File: src/rtl/seq_det_ctrl.sv
// seq_det_ctrl: run controller for the serial pattern detector (latch cfg, shift bits, count matches, stop on target/window/abort)
module seq_det_ctrl #(
  parameter int MAX_LEN = 8,
  parameter int CNT_W   = 8,
  parameter int WIN_W   = 16
) (
  input  logic               clk,
  input  logic               rst,
  input  logic [MAX_LEN-1:0] cfg_pattern,
  input  logic [3:0]         cfg_len,
  input  logic               cfg_overlap,
  input  logic [WIN_W-1:0]   cfg_window,
  input  logic [CNT_W-1:0]   cfg_target,
  input  logic               start,
  input  logic               abort,
  input  logic               bit_in,
  input  logic               bit_valid,
  output logic               busy,
  output logic               match,
  output logic [CNT_W-1:0]   match_cnt,
  output logic [WIN_W-1:0]   bits_seen,
  output logic               done,
  output logic               timeout
);
  typedef enum logic [1:0] {IDLE, RUN, DONE} state_t;
  localparam logic [3:0] ML = 4'(MAX_LEN);
  state_t state_q, state_d;
  logic [MAX_LEN-1:0] pat_q, pat_d, sh_q, sh_d, sh_n, mask;
  logic [3:0] len_q, len_d, fill_q, fill_d, fill_n, len_c;
  logic [WIN_W-1:0] win_q, win_d, seen_q, seen_d, seen_n;
  logic [CNT_W-1:0] tgt_q, tgt_d, cnt_q, cnt_d, cnt_n;
  logic ovl_q, ovl_d, match_q, match_d, done_q, done_d, to_q, to_d;
  logic hit, tgt_hit, win_hit, go;
  assign len_c   = cfg_len == 4'd0 ? 4'd1 : (cfg_len > ML ? ML : cfg_len);
  assign sh_n    = {sh_q[MAX_LEN-2:0], bit_in};
  assign fill_n  = fill_q == ML ? ML : fill_q + 4'd1;
  assign seen_n  = &seen_q ? seen_q : seen_q + WIN_W'(1);
  assign mask    = ~({MAX_LEN{1'b1}} << len_q);
  assign hit     = ((sh_n ^ pat_q) & mask) == '0 && fill_n >= len_q;
  assign cnt_n   = hit && !(&cnt_q) ? cnt_q + CNT_W'(1) : cnt_q;
  assign tgt_hit = tgt_q != '0 && cnt_n == tgt_q;
  assign win_hit = win_q != '0 && seen_n == win_q;
  assign go      = start && !abort && state_q != RUN;
  always_comb begin
    state_d = state_q;
    pat_d   = pat_q;
    len_d   = len_q;
    ovl_d   = ovl_q;
    win_d   = win_q;
    tgt_d   = tgt_q;
    sh_d    = sh_q;
    fill_d  = fill_q;
    cnt_d   = cnt_q;
    seen_d  = seen_q;
    done_d  = done_q;
    to_d    = to_q;
    match_d = 1'b0;
    if (go) begin
      state_d = RUN;
      pat_d   = cfg_pattern;
      len_d   = len_c;
      ovl_d   = cfg_overlap;
      win_d   = cfg_window;
      tgt_d   = cfg_target;
      sh_d    = '0;
      fill_d  = '0;
      cnt_d   = '0;
      seen_d  = '0;
      done_d  = 1'b0;
      to_d    = 1'b0;
    end else if (abort && state_q != IDLE) begin
      state_d = IDLE;
      done_d  = 1'b0;
      to_d    = 1'b0;
    end else if (state_q == RUN && bit_valid) begin
      sh_d    = sh_n;
      fill_d  = hit && !ovl_q ? 4'd0 : fill_n;
      seen_d  = seen_n;
      cnt_d   = cnt_n;
      match_d = hit;
      if (tgt_hit || win_hit) begin
        state_d = DONE;
        done_d  = 1'b1;
        to_d    = win_hit && !tgt_hit;
      end
    end
  end
  always_ff @(posedge clk or posedge rst) begin
    if (rst) begin
      state_q <= IDLE;
      pat_q   <= '0;
      len_q   <= '0;
      ovl_q   <= 1'b0;
      win_q   <= '0;
      tgt_q   <= '0;
      sh_q    <= '0;
      fill_q  <= '0;
      cnt_q   <= '0;
      seen_q  <= '0;
      done_q  <= 1'b0;
      to_q    <= 1'b0;
      match_q <= 1'b0;
    end else begin
      state_q <= state_d;
      pat_q   <= pat_d;
      len_q   <= len_d;
      ovl_q   <= ovl_d;
      win_q   <= win_d;
      tgt_q   <= tgt_d;
      sh_q    <= sh_d;
      fill_q  <= fill_d;
      cnt_q   <= cnt_d;
      seen_q  <= seen_d;
      done_q  <= done_d;
      to_q    <= to_d;
      match_q <= match_d;
    end
  end
  assign busy      = state_q == RUN;
  assign match     = match_q;
  assign match_cnt = cnt_q;
  assign bits_seen = seen_q;
  assign done      = done_q;
  assign timeout   = to_q;
endmodule

File: config.mk
export PLATFORM = ihp-sg13g2
export DESIGN_NAME = seq_det_ctrl
export DESIGN_NICKNAME = d
export VERILOG_FILES = /design/src/rtl/seq_det_ctrl.sv
export SDC_FILE = /design/constraint.sdc
export NUM_CORES = 1
export LEC_CHECK = 0
export BUFFER_PORTS_ARGS = -buffer_cell sg13g2_buf_2
export CORE_UTILIZATION = 55
export DETAILED_ROUTE_END_ITERATION = 12
export PLACE_DENSITY_LB_ADDON = 0.1
export SLEW_MARGIN = 20
export SYNTH_ARGS = -nofsm -noshare
export SYNTH_HDL_FRONTEND = slang
export SYNTH_SLANG_ARGS = --single-unit
File: constraint.sdc
create_clock -name clk -period 2.7 [get_ports clk]
set_input_delay 0.135 -clock clk [delete_from_list [all_inputs] [get_ports clk]]
set_output_delay 0.135 -clock clk [all_outputs]
set_load 0.05 [all_outputs]
# == Word-level counts from Yosys, hierarchy flattened ==
# Index checks and enable logic that the tools add are counted.
# totals
reg_bits,77
input_bits,43
out_inout_bits,28
elab_cells,88
# op_classes
n_addsub,3
order_cmp,2
n_eq_ne,6
shifts,1
n_mux,33
n_bitwise,3
reduce_logical,27
# ops
op,count
$mux W16,4
$mux W8,4
$mux W4,7
$mux W7,3
$add A16 B1 Y16 const B,1
$eq A16 B16 Y1,1
$reduce_and A16 Y1,1
$reduce_bool A16 Y1,1
$mux W1,11
$logic_and A1 B1 Y1,10
$add A8 B1 Y8 const B,1
$and A8 B8 Y8,1
$eq A8 B8 Y1,1
$logic_not A8 Y1,1
$mux W2,4
$not A8 Y8,1
$reduce_and A8 Y1,1
$reduce_bool A8 Y1,1
$shl A8 B4 Y8 const A,1
$xor A8 B8 Y8,1
$reduce_bool A3 Y1,2
$add A4 B1 Y4 const B,1
$eq A4 B4 Y1 const B,1
$ge A4 B4 Y1,1
other kinds (9),14

# == Longest topological paths before layout ==
# Gate-level depths: netlist of run 1.
# logic_depth
ltp_word,15
depth_mapped,11
ltp_nobuf,8

# == Worst setup path before layout of run 1 ==
# No wires, ideal clock.
# synth_path
kind,reg2reg
start,"reg seen_q[5], in the netlist bits_seen[5]"
end,"reg to_q, in the netlist timeout"
setup_ns,0.138
arrival_time_ns,1.965
t_required_ns,2.562
setup_slack_ns,0.596
path_stages_with_launch,10
path_buffers,1
period_less_slack_ns,2.104
path_cell_list,dfrbpq_1 buf_16 nand4_1 nor3_1 mux2_1 a21o_1 or4_1 or4_1 or4_1 a221oi_1
# synth_between
elab_chain_cells,9
elab_cells_between_ends,13
cone_classes,add/sub (1); eq/ne (1); mux (5); reduce/logical (6)
# synth_rtl
item,line_no,rtl
start: declaration,30,"logic [WIN_W-1:0] win_q, win_d, seen_q, seen_d, seen_n;"
start signal: assignment,113,seen_q <= seen_d;
$add A16 B1 Y16 or $reduce_and A16 Y1 (tied branches),37,assign seen_n = &seen_q ? seen_q : seen_q + WIN_W'(1);
$mux W16 *,37,
$eq A16 B16 Y1 *,42,assign win_hit = win_q != '0 && seen_n == win_q;
$logic_and A1 B1 Y1 *,42,
$logic_and A1 B1 Y1,84,to_d = win_hit && !tgt_hit;
$mux W1,81,if (tgt_hit || win_hit) begin
$mux W1,75,end else if (state_q == RUN && bit_valid) begin
$mux W1,71,end else if (abort && state_q != IDLE) begin
$mux W1,58,if (go) begin
end signal: assignment,115,to_q <= to_d;
end: declaration,32,"logic ovl_q, ovl_d, match_q, match_d, done_q, done_d, to_q, to_d;"
# Mark *: on every way between the ends. The rest lies on a longest branch, timed or not. The select of a mux whose other input is x is not followed.
# A chain may end at the register's enable or synchronous reset.

# == Worst setup path after layout of run 1 ==
# layout_path
start,"reg seen_q[6], in the netlist bits_seen[6]"
end,"reg to_q, in the netlist timeout"
# Same word-level chain as after synthesis.

==> flow_summary_export.csv, run 1 <==
group,metric,value,unit
global_routing,overflow,0,
worst_setup_path,cp-end-kind,"flop",
placed_design,place_area,0.009266,mm2
global_routing,grt_pass1_vias,4551,
power_and_ir_drop,power.density,413.5,mW/mm2
global_routing,grt_usage,0.09440,
drt,wl_per_cell,26.07,um
timing,grt_setup_unrepaired,"no",
timing,finalCritPeriodShare,0.7699,
drt,viasPerCell,6.474,
floorplan,die_w,161.9,um
drt,ant_nets,0,
worst_setup_path,critPathLaunch,"bits_seen[6]",
drt,drtIter0Drc,308,
floorplan,well_tap_count,0,
placed_design,gp_congestion,0.5163,
floorplan,core_area,0.01575,mm2
power_and_ir_drop,ir_worst_vdd,5053,uV
clock_tree,clkTransAtPathRegs,0.04,ns
layout,fill_cells,782,
timing,worst_slew_pin_slew,0.4063,ns
layout,layout.nets,729,
timing,fin_worst_skew,0.009084,ns
timing,slew_violations,0,
worst_setup_path,critPathLaunchType,"flop",
run_status,violations,"fanout limit",
power_and_ir_drop,leakage,407.9,nW
drt,drcViolationCount,0,
yosys,synthCells,568,
layout,stdcell_area,0.01028,mm2
global_routing,grt_first_pass_wirelength,28.74,mm
clock_tree,cts_setup_buffers,0,
yosys,ys_ff_latch,76,
drt,vias,4454,
floorplan,dieHeight,161.9,um
placed_design,dp_slack,0.6114,ns
clock_tree,clk_latency,0.34,ns
yosys,synth_nets,611,
layout,area_delta_synth_final,16.12,%
timing,fin_crit,2.079,ns
timing,drv_fanout,1,
drt,first_pass_iters,4,
timing,max_freq,481.1,MHz
placed_design,port-buffer-count,70,
clock_tree,cts_buffer_depth,2,
floorplan,rows,33,
yosys,synthTopCellsByArea,"dfrbpq_1, mux2_1, o21ai_1, a21oi_1, nor3_1",
clock_tree,cts_sinks,76,
worst_setup_path,r2r_setup_slack,0.62,ns
placed_design,place_hpwl,13.59,mm
worst_setup_path,r2r_end,"timeout",
layout,drive_above_1_share,0.1410,
worst_setup_path,cp_max_fo,7,
worst_setup_path,required,2.90,ns
flow_run,maxCapViolCount,0,
timing,slew_headroom,0.8380,
worst_hold_path,min_from,"cfg_len[0]",
floorplan,initial_utilization,0.5624,
power_and_ir_drop,power,0.004252,W
clock_tree,cts-root-buf,"buf_4",
clock_tree,cts_hold_buffers,36,
yosys,synth_largest_area_cell,"dfrbpq_1",
worst_setup_path,crit_arrival,2.28,ns
yosys,ys_seq_area_frac,0.4204,
clock_tree,htreeDepth,4,
timing,setup_tns,0,ns
run_status,status,"finished with violations",
clock_tree,post_cts_resized,0,
floorplan,io_pins,71,
floorplan,die_area,0.02621,mm2
timing,finalWorstSetupSlack,0.6213,ns
timing,finalSetupViolCount,0,
global_routing,antenna_found_initial,0,
clock_tree,cts_inserted_buffers,17,
clock_tree,tritoncts,"built",
worst_setup_path,path_class,"flop to flop",
global_routing,grt_max_degree,17,
yosys,syn_area,0.008856,mm2
timing,hold_viol,0,
layout,antenna_cells,0,
worst_hold_path,hp-class,"primary input to flop",
worst_setup_path,r2r_cells,8,
yosys,ys_types,36,
worst_hold_path,worstHoldPathCells,3,
yosys,yosysWarningCount,1,
drt,wl,17.93,mm
worst_hold_path,hold_end,"len_q[0]",
yosys,netlist.area_leader.share,0.4204,
yosys,avgSynthCellArea,15.59,um2
worst_setup_path,r2r-start,"bits_seen[6]",
-- worst max path at each step --
stage,to,slack (ns),depth (start not counted)
floorplan,timeout,0.60,9
global placement,timeout,0.68,8
detailed placement,timeout,0.61,8
CTS,timeout,0.61,8
global route,timeout,0.45,9
finish,timeout,0.62,8
-- registers in the layout, indices dropped and copies added (netlist names) --
signal,flops
bits_seen,16
win_q,16
match_cnt,8
pat_q,8
tgt_q,8
sh_q,7
fill_q,4
len_q,4
state_q,2
match,1
ovl_q,1
timeout,1
-- layout make-up --
cell class                      instances  area (um2)  share of cell area
Multi-Input combinational cell        413        4447              0.4324
Clock inverter                          4       21.77            0.002117
Inverter                               30       163.3             0.01588
Timing Repair Buffer                  148        1537              0.1494
Clock buffer                           17       391.9             0.03811
Sequential cell                        76        3723              0.3620
-- through the flow --
| stage | hold slack (ns) | util | instances |
|---|---|---|---|
| final | 0.06537 | 0.6531 | 688 |
| after global placement | 0.2877 | 0.5884 | 630 |
| after detailed placement | 0.2908 | 0.5884 | 630 |
| after CTS | 0.0007807 | 0.6520 | 687 |
| after floorplan | 0.2166 | - | 568 |
| after global routing | 0.06318 | 0.6531 | 688 |
-- logic make-up after synthesis --
| family | synth area share |
|---|---|
| AOI/OAI and AO/OA | 0.1393 |
| xor gates and xnor gates | 0.04425 |
| buffers and inverters | 0.07745 |
| DFF | 0.4204 |
| muxes | 0.07007 |
| and+or+nand+nor | 0.2485 |
-- synthesized netlist by cell type --
cell type  number
mux2_1         32
and2_1         16
dfrbpq_1       76
a21oi_1        43
xor2_1         15
and4_1         16
or4_1           3
buf_1          28
nor2_2          2
a22oi_1         9
o21ai_1        52
nand3_1        24
buf_16          1
a21o_1          9
or3_2           2
nor2b_2         1
buf_4           9
buf_2           8
nand3b_1        2
and4_2          1
and3_1          6
a221oi_1       11
nor2b_1        12
nor4_2          2
nand2b_1       14
nor4_1          6
or3_1           5
nand2_1        36
nor2_1         26
buf_8           3
xnor2_1        12
nand4_1        18
inv_1          30
mux2_2          2
or2_1           7
nor3_1         29
-- power breakdown --
part / total, W / internal, W / switching, W
registers: 0.00224 / 0.00201 / 0.000238
logic: 0.00125 / 0.000596 / 0.000651
clock network: 0.000762 / 0.000451 / 0.000310
-- placed cells by master (no fill, tap or decap), types with 11 or more instances in the layout --
cell type / instances
nand4_1: 18
mux2_1: 32
inv_1: 34
a21oi_1: 43
dlygate4sd3_1: 37
dfrbpq_1: 76
buf_8: 16
nor2b_1: 12
nand3_1: 24
buf_2: 70
and4_1: 16
nor2_1: 26
nand2b_1: 14
nor3_1: 29
xnor2_1: 12
nand2_1: 36
o21ai_1: 52
and2_1: 16
a221oi_1: 11
xor2_1: 15
buf_1: 41
-- routing by layer --
| metal | share of wire | up-vias | wire [um] | track usage |
|---|---|---|---|---|
| Metal5 | 0.00095 | - | 17 | 0 |
| Metal4 | 0.028 | 4 | 494 | 0.001211 |
| Metal3 | 0.48 | 105 | 8577 | 0.1624 |
| Metal2 | 0.49 | 2037 | 8844 | 0.2201 |
| Metal1 | - | 2308 | - | - |
-- worst max-delay path, stage by stage, from the launching register on --
cell and delay [ns]:
dfrbpq_1 0.26, nand4_1 0.32, nor3_1 0.31, mux2_1 0.24, a21o_1 0.11, or4_1 0.19
or4_1 0.20, or4_1 0.20, a221oi_1 0.12
No activity file was read; power rests on OpenSTA's default activity.
==> run 2: changes to the inputs <==
- ABC_AREA: unset -> 1
- CORE_UTILIZATION: 55 -> 51
- clock period: 2.7 -> 1.66 ns (I/O delays scaled with it)
==> run 2 against run 1 <==
The flow finishes with violations (fanout limit, setup timing). Wire length shrank 7.8%. Area after synthesis decreased by 16%. Critical endpoint unchanged. Register-to-register slack got worse by 1.0 ns. Clock skew up 0.0015 ns. Flip-flop and latch count stayed put. Core utilization rose by 7.9 points. Die area fell by 7.4%. Final area rose by 0.55%. Power is 51% higher. Highest routed layer unchanged. Synthesized cell count shrank 13%. Setup slack got worse by 1.0 ns. Largest power group unchanged. Global-route usage increased by 0.079 points.
==> flow_summary_export.csv, run 2 <==
group,metric,value,unit
layout,antenna_cells,0,
timing,fin_worst_skew,0.01062,ns
timing,finalWorstSetupSlack,-0.3750,ns
timing,max_freq,491.4,MHz
floorplan,die_area,0.02427,mm2
clock_tree,clk_latency,0.34,ns
yosys,synth_nets,538,
power_and_ir_drop,power,0.006411,W
yosys,ys.flop_type,"dfrbpq_1",
timing,drv_fanout,1,
yosys,synthCells,495,
clock_tree,tritoncts,"built",
flow_run,maxCapViolCount,0,
worst_setup_path,path_class,"flop to flop",
clock_tree,clkTransAtPathRegs,0.03,ns
layout,final_cell_mix,"buf_1, nand2_1, buf_2, dfrbpq_1, inv_1",
global_routing,grt_first_pass_wirelength,26.23,mm
worst_setup_path,critPathLaunchType,"flop",
yosys,ys_ff_latch,76,
floorplan,io_pins,71,
drt,ant_nets,0,
timing,slew_violations,0,
run_status,violations,"fanout limit, setup timing",
timing,finalCritPeriodShare,1.226,
worst_hold_path,hp-class,"primary input to asynchronous set/reset pin",
layout,drive_above_1_share,0.1990,
layout,ff_latch_area,0.003725,mm2
timing,fin_crit,2.035,ns
timing,slew_headroom,0.8944,
floorplan,initial_utilization,0.5271,
power_and_ir_drop,power.density,620.0,mW/mm2
placed_design,place_area,0.009054,mm2
drt,viasPerCell,5.475,
layout,fill_cells,679,
yosys,yosysMostFrequentCell,"nand2_1",
clock_tree,cts_sinks,76,
worst_setup_path,cp-end-kind,"flop",
power_and_ir_drop,ir_worst_vdd,11460,uV
floorplan,rows,31,
drt,wl_per_cell,21.49,um
clock_tree,cts_buffer_depth,2,
floorplan,well_tap_count,0,
drt,wl,16.53,mm
layout,stdcell_area,0.01034,mm2
worst_setup_path,cp_max_fo,3,
worst_setup_path,r2r_setup_slack,-0.37,ns
drt,vias,4210,
yosys,netlist.area_leader.share,0.5004,
timing,hold_ws,0.03739,ns
run_status,status,"finished with violations",
timing,grt_setup_unrepaired,"yes",
yosys,yosysWarningCount,1,
clock_tree,htreeDepth,4,
timing,worst_slew_pin_slew,0.2648,ns
layout,multi_input_area,0.003337,mm2
floorplan,core_area,0.01412,mm2
worst_setup_path,r2r_end,"timeout",
drt,drtIter0Drc,247,
clock_tree,cts-root-buf,"buf_4",
placed_design,gp_congestion,0.4982,
placed_design,place_hpwl,12.38,mm
drt,first_pass_iters,4,
clock_tree,cts_inserted_buffers,17,
placed_design,port-buffer-count,70,
layout,layout.nets,810,
yosys,synth_largest_area_cell,"dfrbpq_1",
worst_setup_path,required,1.88,ns
timing,finalSetupViolCount,4,
global_routing,grt_max_degree,17,
layout,post-route-util,0.7324,
placed_design,dp_slack,-0.3772,ns
global_routing,antenna_found_initial,0,
layout,layout_commonest_cell,"buf_1",
yosys,ys_types,25,
global_routing,overflow,0,
timing,hold_viol,0,
worst_setup_path,r2r_cells,19,
yosys,ys_seq_area_frac,0.5004,
drt,drcViolationCount,0,
yosys,synthTopCellsByCount,"nand2_1, dfrbpq_1, inv_1",
floorplan,dieHeight,155.8,um
yosys,avgSynthCellArea,15.03,um2
global_routing,grt_usage,0.09519,
yosys,syn_area,0.007441,mm2
power_and_ir_drop,leakage,307.1,nW
layout,area_delta_synth_final,38.97,%
global_routing,grt_pass1_vias,4281,
floorplan,die_w,155.8,um
yosys,synthTopCellsByArea,"dfrbpq_1, nand2_1, o21ai_1, mux2_1, inv_1",
worst_setup_path,r2r-start,"bits_seen[1]",
worst_setup_path,crit_arrival,2.25,ns
worst_setup_path,critPathLaunch,"bits_seen[1]",
[run 2: area by class of cell]
cell class / instances / share of cell area
Multi-Input combinational cell: 345 / 0.3227
Timing Repair Buffer: 268 / 0.2457
Clock buffer: 17 / 0.03790
Sequential cell: 76 / 0.3602
Clock inverter: 4 / 0.002106
Inverter: 59 / 0.03141
[run 2: worst max-delay path by stage]
stage,to,depth (start not counted)
after global routing,timeout,20
after CTS,state_q[0],20
after global placement,state_q[0],19
final,timeout,19
after detailed placement,state_q[0],19
after floorplan,state_q[1],19
[run 2: metrics by stage]
| stage | std cells | setup TNS (ns) |
|---|---|---|
| finish | 769 | -1.056 |
| global route | 769 | -3.419 |
| CTS | 766 | -0.9344 |
| detailed placement | 691 | -1.143 |
| global placement | 691 | -0.8415 |
| floorplan | 495 | -4.757 |
[run 2: logic make-up (layout without fill, tap and decap cells)]
group,count (synthesis),in the layout,synth area share
mux,19,19,0.04633
flops,76,76,0.5004
compound gates,73,73,0.08900
xor+xnor,28,28,0.05462
simple gates,225,225,0.2482
buf+inv,74,348,0.06145
[run 2: worst max-delay path, stage by stage, from the launching register on]
cell and delay (ns):
dfrbpq_1 0.19, nand2_2 0.07, nor3_2 0.08, nand4_1 0.16
nor3_2 0.12, nand3_1 0.17, buf_1 0.11, nor2_1 0.09
nand3_1 0.10, nand2_1 0.06, nand2_2 0.06, buf_1 0.07
nand3_1 0.05, nand2_1 0.07, nor2_2 0.07, nand2_2 0.05
nor2_2 0.09, buf_1 0.10, nand4_1 0.12, nand2_1 0.07
[run 2: metal layers]
metal / GRT usage / up-vias / routed length, um
Metal5: 0 / - / 22
Metal4: 0.007519 / 2 / 971
Metal3: 0.1367 / 149 / 6382
Metal2: 0.2504 / 1858 / 9150
Metal1: - / 2201 / -
[run 2: power breakdown]
part | switching (W) | internal [W]
Combinational | 0.000941 | 0.000815
Sequential | 0.000227 | 0.00321
Clock | 0.000485 | 0.000734
Total | 0.00165 | 0.00476
[run 2: timing repair]
action,4_1_cts,5_1_grt
setup buffers,13,4
pin swaps,4,8
hold buffers,41,0
hold endpoints to repair,38,0
setup endpoints to repair,9,22
cloned,0,0
gates resized for setup,6,22
==> run 3: changes to the inputs <==
- REMOVE_ABC_BUFFERS: unset -> 1
==> run 3 against run 2 <==
The run still ends with fanout limit, setup timing unresolved. Core utilization is 0.40 points higher. Maximum frequency is 1.3% lower. Wire length is 0.61% lower. Register-to-register slack worse by 0.03 ns. Power is 0.49% higher. Final area is 0.54% higher. Flip-flop and latch count stayed put. Sequential power hardly changed. Clock power hardly changed. Critical path type unchanged.
==> flow_summary_export.csv, run 3 (synthesized netlist as in run 2, its figures left out) <==
group,metric,value,unit
floorplan,rows,31,
flow_run,maxCapViolCount,0,
clock_tree,cts_sinks,76,
timing,finalWorstSetupSlack,-0.4013,ns
drt,vias,4210,
power_and_ir_drop,ir_worst_vdd,26030,uV
timing,finalCritPeriodShare,1.242,
power_and_ir_drop,leakage,301.7,nW
timing,fin_crit,2.061,ns
global_routing,antenna_found_initial,0,
drt,wl_per_cell,21.33,um
clock_tree,cts-root-buf,"buf_4",
clock_tree,cts_inserted_buffers,17,
drt,first_pass_iters,4,
clock_tree,cts_buffer_depth,2,
worst_hold_path,hp-class,"primary input to flop",
clock_tree,tritoncts,"built",
drt,viasPerCell,5.468,
timing,hold_viol,0,
timing,fin_worst_skew,0.004750,ns
floorplan,io_pins,71,
clock_tree,htreeDepth,4,
placed_design,gp_congestion,0.4963,
floorplan,core_area,0.01412,mm2
drt,wl_metal3,7.181,mm
global_routing,grt_max_degree,17,
worst_hold_path,worstHoldPathCells,4,
layout,fill_cells,676,
layout,final_cell_mix,"buf_1, nand2_1, buf_2, dfrbpq_1, inv_1",
worst_setup_path,crit_arrival,2.27,ns
clock_tree,clk_latency,0.34,ns
global_routing,overflow,0,
layout,drive_above_1_share,0.2195,
timing,drv_fanout,1,
clock_tree,clkTransAtPathRegs,0.03,ns
layout,layout.cells.non_filler,770,
global_routing,grt.busiest_layer,"Metal2",
power_and_ir_drop,power.density,619.6,mW/mm2
worst_setup_path,critPathLaunchType,"flop",
run_status,status,"finished with violations",
floorplan,dieHeight,155.8,um
timing,max_freq,485.1,MHz
floorplan,die_area,0.02427,mm2
worst_setup_path,cp-end-kind,"flop",
placed_design,dp.cells,689,
drt,drtIter0Drc,194,
drt,drcViolationCount,0,
timing,slew_headroom,0.8982,
drt,drt-metal2-wl,8.611,mm
worst_setup_path,r2r_cells,20,
worst_setup_path,cp_max_fo,8,
global_routing,metal2_usage,0.2336,
worst_setup_path,required,1.87,ns
placed_design,place_hpwl,12.12,mm
global_routing,use_metal4,0.002256,
timing,slew_violations,0,
drt,dr_wl_metal4,619,um
floorplan,die_w,155.8,um
run_status,violations,"fanout limit, setup timing",
timing,grt_setup_unrepaired,"yes",
drt,wl,16.43,mm
layout,area_delta_synth_final,39.72,%
global_routing,metal3_usage,0.1503,
floorplan,well_tap_count,0,
global_routing,grt_first_pass_wirelength,26.19,mm
layout,layout_commonest_cell,"buf_1",
placed_design,port-buffer-count,70,
worst_setup_path,r2r_setup_slack,-0.40,ns
layout,layout.nets,811,
global_routing,grt_usage,0.09424,
timing,finalSetupViolCount,16,
global_routing,grt_pass1_vias,4309,
layout,antenna_cells,0,
drt,ant_nets,0,
floorplan,initial_utilization,0.5271,
power_and_ir_drop,power,0.006442,W
timing,worst_slew_pin_slew,0.2552,ns
worst_setup_path,path_class,"flop to flop",
run 3: worst max-delay path, cell delays in order, from the launching register on:
cell	delay, ns
dfrbpq_2	0.20
nand2_2	0.06
nor3_2	0.10
nand4_1	0.11
buf_2	0.11
nor3_2	0.10
nand3_1	0.15
nor3_2	0.11
nand4_1	0.18
buf_4	0.16
buf_8	0.10
nand3_1	0.04
nand2_1	0.08
nor2_2	0.08
nand2_2	0.06
nor2_2	0.08
nand2_2	0.06
nand2_2	0.04
nand2_2	0.06
nand2_1	0.04
nand2_1	0.05
run 3: routing by layer:
layer / vias up / part of all wire
Metal1: 2200 / -
Metal2: 1878 / 0.52
Metal3: 126 / 0.44
Metal4: 6 / 0.038
Metal5: - / 0.00073
run 3: what timing repair did:
| item | in CTS | in global routing |
|---|---|---|
| endpoints found under the setup margin | 16 | 30 |
| pin swaps | 7 | 21 |
| setup buffers | 20 | 10 |
| hold endpoints to repair | 38 | 1 |
| gates resized for setup | 10 | 44 |
| hold buffers | 39 | 1 |
| cloned | 0 | 0 |
run 3: report_power, final:
part | total, W | internal, W | switching [W]
combinational | 0.00178 | 0.000811 | 0.000970
clock | 0.00122 | 0.000733 | 0.000490
sequential | 0.00344 | 0.00321 | 0.000226
total | 0.00644 | 0.00476 | 0.00169
run 3: layout make-up:
class / instances / area (um2) / share of cell area
clock buffers: 17 / 391.9 / 0.03770
repair buffers: 269 / 2527 / 0.2431
inverters: 59 / 328.4 / 0.03159
flip-flops and latches: 76 / 3730 / 0.3588
clock inverters: 4 / 21.77 / 0.002094
multi-input cells: 345 / 3397 / 0.3267
run 3: metrics by stage:
stage	setup slack [ns]	util	TNS [ns]	hold WS, ns	instance area (um2)
6_report	-0.4013	0.7364	-1.861	0.08419	10400
5_1_grt	-0.5619	0.7364	-4.058	0.08497	10400
4_1_cts	-0.4646	0.7239	-2.911	0.002267	10220
3_5_place_dp	-0.4604	0.6369	-2.420	0.2622	8992
3_3_place_gp	-0.4488	0.6369	-2.520	0.2578	8992
2_1_floorplan	-1.213	-	-38.59	0.1824	7307
run 3: final timing paths:
| path | from | to |
|---|---|---|
| setup / recovery | bits_seen[0] | state_q[0] |
| hold / removal | abort | state_q[0] |
| setup reg to reg | bits_seen[0] | state_q[0] |
| hold reg to reg | timeout | timeout |
| max in group asynchronous | rst | bits_seen[1] |
| min in group asynchronous | rst | win_q[15] |
